## config.mk

```make
export PLATFORM = asap7
export DESIGN_NAME = seg7_scan
export DESIGN_NICKNAME = d
export VERILOG_FILES = /design/src/rtl/seg7_pkg.sv /design/src/rtl/seg7_decode.sv /design/src/rtl/seg7_scan.sv
export SDC_FILE = /design/constraint.sdc
export NUM_CORES = 1
export LEC_CHECK = 0
export BUFFER_PORTS_ARGS = -buffer_cell BUFx2_ASAP7_75t_R
export CORE_AREA = 2.5 2.5 18 10.5
export CORNER = TC
export DETAILED_ROUTE_END_ITERATION = 10
export DIE_AREA = 0 0 20.5 13
export PLACE_DENSITY = 0.7
export SYNTH_ARGS = -nofsm -noshare
export SYNTH_HDL_FRONTEND = slang
export SYNTH_SLANG_ARGS = --single-unit
```

## constraint.sdc

```tcl
# times in ps, capacitances in fF
create_clock -name clk -period 550 [get_ports clk]
set_clock_uncertainty 5 [all_clocks]
set_input_delay 27.5 -clock clk [delete_from_list [all_inputs] [get_ports clk]]
set_output_delay 27.5 -clock clk [all_outputs]
set_load 2 [all_outputs]
```

## src/rtl/seg7_pkg.sv

```systemverilog
// seg7_pkg: shared segment-pattern table and segment bit positions for the seven-segment scanner
package seg7_pkg;
  localparam int SEG_A = 0;
  localparam int SEG_B = 1;
  localparam int SEG_C = 2;
  localparam int SEG_D = 3;
  localparam int SEG_E = 4;
  localparam int SEG_F = 5;
  localparam int SEG_G = 6;
  localparam logic [6:0] HEX_SEG [16] = '{
    7'h3F, 7'h06, 7'h5B, 7'h4F, 7'h66, 7'h6D, 7'h7D, 7'h07,
    7'h7F, 7'h6F, 7'h77, 7'h7C, 7'h39, 7'h5E, 7'h79, 7'h71
  };
  function automatic logic [6:0] hex_to_seg(input logic [3:0] nib);
    return HEX_SEG[nib];
  endfunction
endpackage

```

## src/rtl/seg7_decode.sv

```systemverilog
// seg7_decode: combinational hex nibble to active-high segment pattern
module seg7_decode
  import seg7_pkg::*;
(
  input  logic [3:0] i_nib,
  output logic [6:0] o_seg
);
  assign o_seg = hex_to_seg(i_nib);
endmodule

```

## src/rtl/seg7_scan.sv

```systemverilog
// seg7_scan: multiplexed seven-segment scanner with frame-synchronous update, blanking, LZ suppression and PWM dimming
module seg7_scan
  import seg7_pkg::*;
#(
  parameter int NUM_DIGITS   = 4,
  parameter int ACC_WIDTH    = 20,
  parameter int STEP         = 30,
  parameter int BLANK_CYCLES = 8
) (
  input  logic                    clk,
  input  logic                    rst,
  input  logic [4*NUM_DIGITS-1:0] data,
  input  logic [NUM_DIGITS-1:0]   dp_in,
  input  logic                    load,
  input  logic                    lz_en,
  input  logic [3:0]              bright,
  output logic [6:0]              seg,
  output logic                    dp,
  output logic [NUM_DIGITS-1:0]   dig_n,
  output logic                    frame
);
  localparam int IW = $clog2(NUM_DIGITS);
  localparam int BW = (BLANK_CYCLES > 0) ? $clog2(BLANK_CYCLES + 1) : 1;
  localparam logic [IW-1:0] LAST = IW'(NUM_DIGITS - 1);
  logic [ACC_WIDTH-1:0]    r_acc;
  logic [IW-1:0]           r_idx;
  logic [BW-1:0]           r_blank;
  logic [3:0]              r_pwm;
  logic                    r_pend_flag;
  logic [4*NUM_DIGITS-1:0] r_pend_data;
  logic [NUM_DIGITS-1:0]   r_pend_dp;
  logic [4*NUM_DIGITS-1:0] r_shadow;
  logic [NUM_DIGITS-1:0]   r_shadow_dp;
  logic [ACC_WIDTH:0]      w_sum;
  logic                    w_tick;
  logic                    w_wrap;
  logic [3:0]              w_nib;
  logic [6:0]              w_seg;
  logic [IW-1:0]           w_hi;
  logic                    w_supp;
  logic                    w_on;
  assign w_sum  = {1'b0, r_acc} + (ACC_WIDTH + 1)'(STEP);
  assign w_tick = w_sum[ACC_WIDTH];
  assign w_wrap = w_tick && (r_idx == LAST);
  assign w_nib  = r_shadow[{r_idx, 2'b00} +: 4];
  seg7_decode u_dec (
    .i_nib (w_nib),
    .o_seg (w_seg)
  );
  // highest nonzero nibble; digit 0 counts as the floor so an all-zero value still shows "0"
  always_comb begin
    w_hi = '0;
    for (int i = 1; i < NUM_DIGITS; i++)
      if (r_shadow[4*i +: 4] != 4'd0) w_hi = IW'(i);
  end
  assign w_supp = lz_en && (r_idx > w_hi);
  assign w_on   = (r_blank == '0) && (r_pwm <= bright) && !w_supp;
  always_ff @(posedge clk or posedge rst) begin
    if (rst) begin
      r_acc   <= '0;
      r_idx   <= '0;
      r_blank <= '0;
      r_pwm   <= '0;
      frame   <= 1'b0;
    end else begin
      r_acc   <= w_sum[ACC_WIDTH-1:0];
      r_idx   <= w_tick ? ((r_idx == LAST) ? '0 : r_idx + IW'(1)) : r_idx;
      r_blank <= w_tick ? BW'(BLANK_CYCLES) : r_blank - BW'(r_blank != '0);
      r_pwm   <= r_pwm + 4'd1;
      frame   <= w_wrap;
    end
  end
  // a load on the wrapping tick is kept pending: the commit uses the value captured earlier
  always_ff @(posedge clk or posedge rst) begin
    if (rst) begin
      r_pend_flag <= 1'b0;
      r_pend_data <= '0;
      r_pend_dp   <= '0;
      r_shadow    <= '0;
      r_shadow_dp <= '0;
    end else begin
      if (w_wrap && r_pend_flag) begin
        r_shadow    <= r_pend_data;
        r_shadow_dp <= r_pend_dp;
      end
      if (load) begin
        r_pend_data <= data;
        r_pend_dp   <= dp_in;
      end
      r_pend_flag <= load || (r_pend_flag && !w_wrap);
    end
  end
  always_ff @(posedge clk or posedge rst) begin
    if (rst) begin
      seg   <= '0;
      dp    <= 1'b0;
      dig_n <= '1;
    end else begin
      seg   <= w_supp ? 7'd0 : w_seg;
      dp    <= !w_supp && r_shadow_dp[r_idx];
      dig_n <= w_on ? ~(NUM_DIGITS'(1) << r_idx) : '1;
    end
  end
endmodule

```

# Word level (Yosys, flattened, before mapping)
# Memory sizes are Yosys's and may differ from the RTL's.
# Cells that the tools add are included.
# W data, S select, Z words.
# word_totals
mem_count	1
register_bits	84
rom_bits	112
out_inout_bits	13
in_bits	28
# op_classes
n_eq_ne	1
shifts	2
bitwise	2
n_reduce_logical	15
n_lt_le_gt_ge	4
n_addsub	4
n_mux	11
# mem_list
memory	words	word_bits	rd	rd_clocked_by_memory_dff	write_ports	line_no	source
(name not given)	16	7	1	0	0	seg7_pkg.sv:15	return HEX_SEG[nib];
# ops
cell	n
$add A20 B5 Y21 const B	1
$mux W7	3
$reduce_bool A4 Y1	4
$shiftx A16 B5 Y4	1
$mux W4	2
$logic_and A1 B1 Y1	7
$mux W2	3
$ge A5 B5 Y1 const B	1
$not A4 Y5	1
$add A4 B1 Y4 const B	1
$le A4 B4 Y1	1
$logic_not A4 Y1	1
$not A4 Y4	1
$shl A1 B2 Y4 const A	1
$sub A4 B1 Y4	1
$lt A2 B3 Y1 const B	1
$add A2 B1 Y2 const B	1
$bmux W1 S2	1
$eq A2 B2 Y1 const B	1
$gt A2 B2 Y1	1
$logic_not A1 Y1	2
$mux W1	2
$logic_or A1 B1 Y1	1

# Depth between registers and ports, before layout
# depth
ltp_word	9
ltp_mapped	7
mapped_depth_nobuf	5

# Cells and area by module
# From an unflattened synthesis, not the netlist that was laid out.
# hier_totals
cells_unflattened	364
hier_area_um2	58.816
# by_module_without_submodules
mod	area_per_inst_um2	instances	cells_each
seg7_scan	55.287	1	328
seg7_decode	3.528	1	36

# Least setup slack after synthesis
# No wires, ideal clock.
# synth_timing
kind	register to register
from	reg r_acc[7]
to	reg r_pend_flag
path_slack_ps	225.0
path_buffers	2
arrival_time_ps	311.6
t_required_ps	536.6
setup_ps	8.4
period_less_slack_ps	325.0
stages_incl_launch_ff	8
path_cell_list	DFFASRHQNx1 > OR5x1 > OR4x1 > BUFx6f > OR5x1 > BUFx6f > OR3x1 > AO21x2
# synth_via
elab_chain_cells	5
# synth_rtl
item	line_no	source
from (decl)	seg7_scan.sv:25	logic [ACC_WIDTH-1:0] r_acc;
from (signal assigned)	seg7_scan.sv:66	r_acc <= w_sum[ACC_WIDTH-1:0];
$add A20 B5 Y21	seg7_scan.sv:42	assign w_sum = {1'b0, r_acc} + (ACC_WIDTH + 1)'(STEP);
$logic_and A1 B1 Y1	seg7_scan.sv:44	assign w_wrap = w_tick && (r_idx == LAST);
$logic_not A1 Y1	seg7_scan.sv:90	r_pend_flag <= load || (r_pend_flag && !w_wrap);
$logic_and A1 B1 Y1	seg7_scan.sv:90	
$logic_or A1 B1 Y1	seg7_scan.sv:90	
to (signal assigned)	seg7_scan.sv:90	
to (decl)	seg7_scan.sv:29	logic r_pend_flag;
# Every way passes these cells.
# A chain may end at the register's enable or synchronous reset.

# Worst setup path in the final report
# layout_timing
from	reg r_acc[7]
to	reg r_shadow[5]
# layout_via
elab_chain_cells	3
# layout_rtl
item	line_no	source
$add A20 B5 Y21	seg7_scan.sv:42	
$logic_and A1 B1 Y1	seg7_scan.sv:44	
$logic_and A1 B1 Y1	seg7_scan.sv:82	if (w_wrap && r_pend_flag) begin
to (signal assigned)	seg7_scan.sv:83	r_shadow <= r_pend_data;
to (decl)	seg7_scan.sv:32	logic [4*NUM_DIGITS-1:0] r_shadow;
# Every way passes these cells.

==> results.txt <==
Synthesis handed over a netlist of 349 instances. The first global-routing pass estimated 1.650 mm of wire. For this run, the top clock speed supported by timing is 2701 MHz. The slack of the worst reg-to-reg path was 180 ps. The path class of the tightest hold or removal check is in -> async.

After clock tree synthesis, the clock-pin slew on the worst setup and hold paths is 25 ps. Of the cells placed in the final design, the portion with a size suffix greater than 1 is 40.66%. The horizontal die dimension came out at 20.50 um.

Capturing point of the worst reg2reg path: r_shadow[5]. Counting the buffers created by CTS gives 9. Entering global routing, the biggest net connects 63 pins. The first routing iteration left 138 violations. The count of yosys warnings during synthesis is 1, and the flip-flop and latch count after synthesis is 83. The main flop type after synthesis is DFFASRHQNx1.

The area inside the core boundary is 116.8 um^2. Number of sinks handled by clock tree synthesis: 83. Global routing finished with a remaining overflow of 0.

The top cell types in the final layout, fill and taps aside, are 84 x BUFx2, 83 x DFFASRHQNx1, 83 x TIEHIx1. TritonCTS built the clock tree. The number of global-route vias before repair is 3385, and the number of fillers in the final layout is 643. The tool flagged a number of max-cap violations equal to 0. In this run the vertical extent of the chip is 13 um.

After legalization and detailed placement, the total HPWL measured 717.9 um. The initialized floorplan defines 28 standard-cell rows. The final hold violation count came out at 0. The logs give 421 ps for the worst path arrival time and 3 for the H-tree level count. The pre-antenna-repair detailed-routing pass consisted of 4 iterations.

At the pin with the least slew margin, the transition time is 203.2 ps. The run gives 0 as the number of max-slew violations in the final report. The routed design could run at a clock period as short as 370.3 ps. Leaving out fill and tap cells, the most frequent cell in the layout is BUFx2. For the worst setup path, the data required time is 601 ps. After synthesis, the netlist uses 37 different library cells. The power density relative to cell area came out at 3834 mW/mm^2.

The critical path launch point was r_acc[7]. The clock passes through at most 2 buffers. After detailed routing, the number of vias per cell comes to 6.409.

The logs give 0 for the antenna violation net count after detailed routing and 53.39% for the sequential fraction of the synthesis area. The number of cells traversed by the worst register-to-register path came out at 5. The run finished with clean final reports. Clock latency on the worst-skew pair, taken at its later pin, is 64 ps.

Across every metal layer, demand over resource in global routing totals 4.738%. The final route contains 3685 vias. The run gives 54.72 nW as the cell leakage power. The tools report the startpoint of the worst register-to-register path as r_acc[7].

After synthesis, the mean cell area works out to 0.1689 um^2. In the final design database the tool counted 543 nets. The placed instances occupy a cell area of 66.11 um^2.

For this run, design rule violations remaining after detail routing come to 0. IR analysis of the VDD net gives a maximum drop of 1304 uV. In this run the worst setup path terminates at r_shadow[5]. The worst pin sits at a relative slew slack of 36.51%.

CTS placed an instance of BUFx4 at the clock tree root. The fraction of registers with async set or reset after synthesis was 100.0%. The critical path is of the reg -> reg type. The full die area was 266.5 um^2; the share of the cycle needed by the critical path after routing was 67.32%.

The final routed wirelength across all metal layers was 994 um. The initial utilization of the core area, before any placement, comes to 50.47%. The number of post-CTS setup repair buffers is 0. STA classifies the critical path endpoint as a register.

The tools report the cell area after layout as 71.18 um^2. The antenna diode instance count came out at 0. The post-route setup TNS came out at 0 ps.

During placement, the flow inserted port buffers numbering 40. The synthesized netlist occupies a cell area of 58.93 um^2. Maximum net fanout on the critical path: 24. STA classifies the critical path startpoint as a register. Setup violations remaining at the end of the flow were counted as 0.

The synthesis-to-layout area growth works out to 20.78%. The quantity of gates resized following cts came out at 0. The detail-routed net length per standard cell is 1.729 um. Pin placement for this block handled 41 I/O pins. The congestion estimate from routability-driven global placement came to 0.5297. Setup repair after global routing left no endpoint under its margin.
## layer usage
layer / vias up / routed length, um / share of wire (%) / global-route usage, %
M1: 1444 / - / - / -
M2: 2054 / 428 / 43 / 11.28
M3: 153 / 445 / 45 / 8.440
M4: 34 / 79 / 7.9 / 1.928
M5: 0 / 39 / 3.9 / 1.586
M6: 0 / 0 / 0 / 0
M7: - / 0 / 0 / 0
## area by class of cell
class,count,area (um^2),area share [%]
inverter,27,1.196,1.680
clock inverter,2,0.1895,0.2663
sequential,83,31.46,44.20
timing repair buffer,88,6.474,9.095
tie,83,3.630,5.100
multi-input combinational,223,24.92,35.01
clock buffer,13,1.677,2.356
tap,56,1.633,2.294
## flip-flops by register name (all words and copies together) (netlist names)
register / count
dp: 1
r_acc: 19
r_blank: 4
seg: 7
r_shadow_dp: 4
dig_n: 4
r_pend_dp: 4
r_shadow: 16
r_pend_data: 16
frame: 1
r_idx: 2
r_pwm: 4
r_pend_flag: 1
## critical path: stages, from the launching register on
cell         delay (ps)
DFFASRHQNx1          79
OR5x1                47
OR4x1                70
NOR3x1               97
AND2x2               45
AOI21x1              10
## cells by family after synthesis
family	synth area share, %
and+or+nand+nor	18.13
AOI/OAI and AO/OA	19.35
DFF	53.39
buffers and inverters	4.255
xor gates and xnor gates	4.354
adders and majority gates	0.4453
other	0.07422
## worst min path at each step
stage / from / end / slack [ps]
floorplan: load / r_pend_flag / 30
global placement: rst / seg[4] / 47
detailed placement: rst / seg[4] / 48
CTS: rst / seg[4] / 9
global route: data[3] / r_pend_data[3] / 7
finish: rst / seg[4] / 9
## repair_timing
action | 4_1_cts | 5_1_grt
hold buffers | 44 | 0
endpoints found under the hold margin | 42 | 0
endpoints found under the setup margin | 0 | 0
## metrics by stage
stage / hold slack [ps] / util [%] / power [W] / setup WS (ps) / instances
after CTS: 9.262 / 60.96 / 0.0002745 / 184.3 / 575
after detailed placement: 47.89 / 56.62 / 0.0001533 / 188.0 / 516
final: 9.274 / 60.96 / 0.0002729 / 179.7 / 575
after global routing: 7.367 / 60.96 / 0.0002820 / 164.6 / 575
after floorplan: 30.11 / - / 0.0001484 / 195.3 / 431
after global placement: 47.10 / 56.62 / 0.0001531 / 191.0 / 516
## cells in the mapped netlist (3+ instances only)
cell | count | area (um^2)
OR2x2 | 6 | 0.5249
INVx1 | 27 | 1.181
OA211x2 | 9 | 1.050
AOI211x1 | 5 | 0.8748
DFFASRHQNx1 | 83 | 31.46
AOI21x1 | 18 | 2.100
OAI21x1 | 10 | 1.166
OA21x2 | 28 | 2.858
OR5x1 | 3 | 0.3499
XNOR2x2 | 4 | 0.6415
XOR2x2 | 12 | 1.925
NOR2x1 | 3 | 0.2624
AO211x2 | 7 | 1.633
AND2x2 | 34 | 2.974
AO21x1 | 4 | 0.3499
OR4x1 | 9 | 0.9185
NAND2x1 | 31 | 2.712
OR3x1 | 15 | 1.312
BUFx2 | 11 | 0.8019
AND3x1 | 6 | 0.5249
AND5x1 | 3 | 0.3499
## power breakdown
group / leakage, nW / switching [W] / internal (W)
logic: 38.4 / 0.0000135 / 0.0000119
clock network: 2.40 / 0.0000595 / 0.0000587
registers: 13.9 / 0.00000297 / 0.000126
total: 54.7 / 0.0000760 / 0.000197
Note: power is estimated with default switching activity, not from simulation.
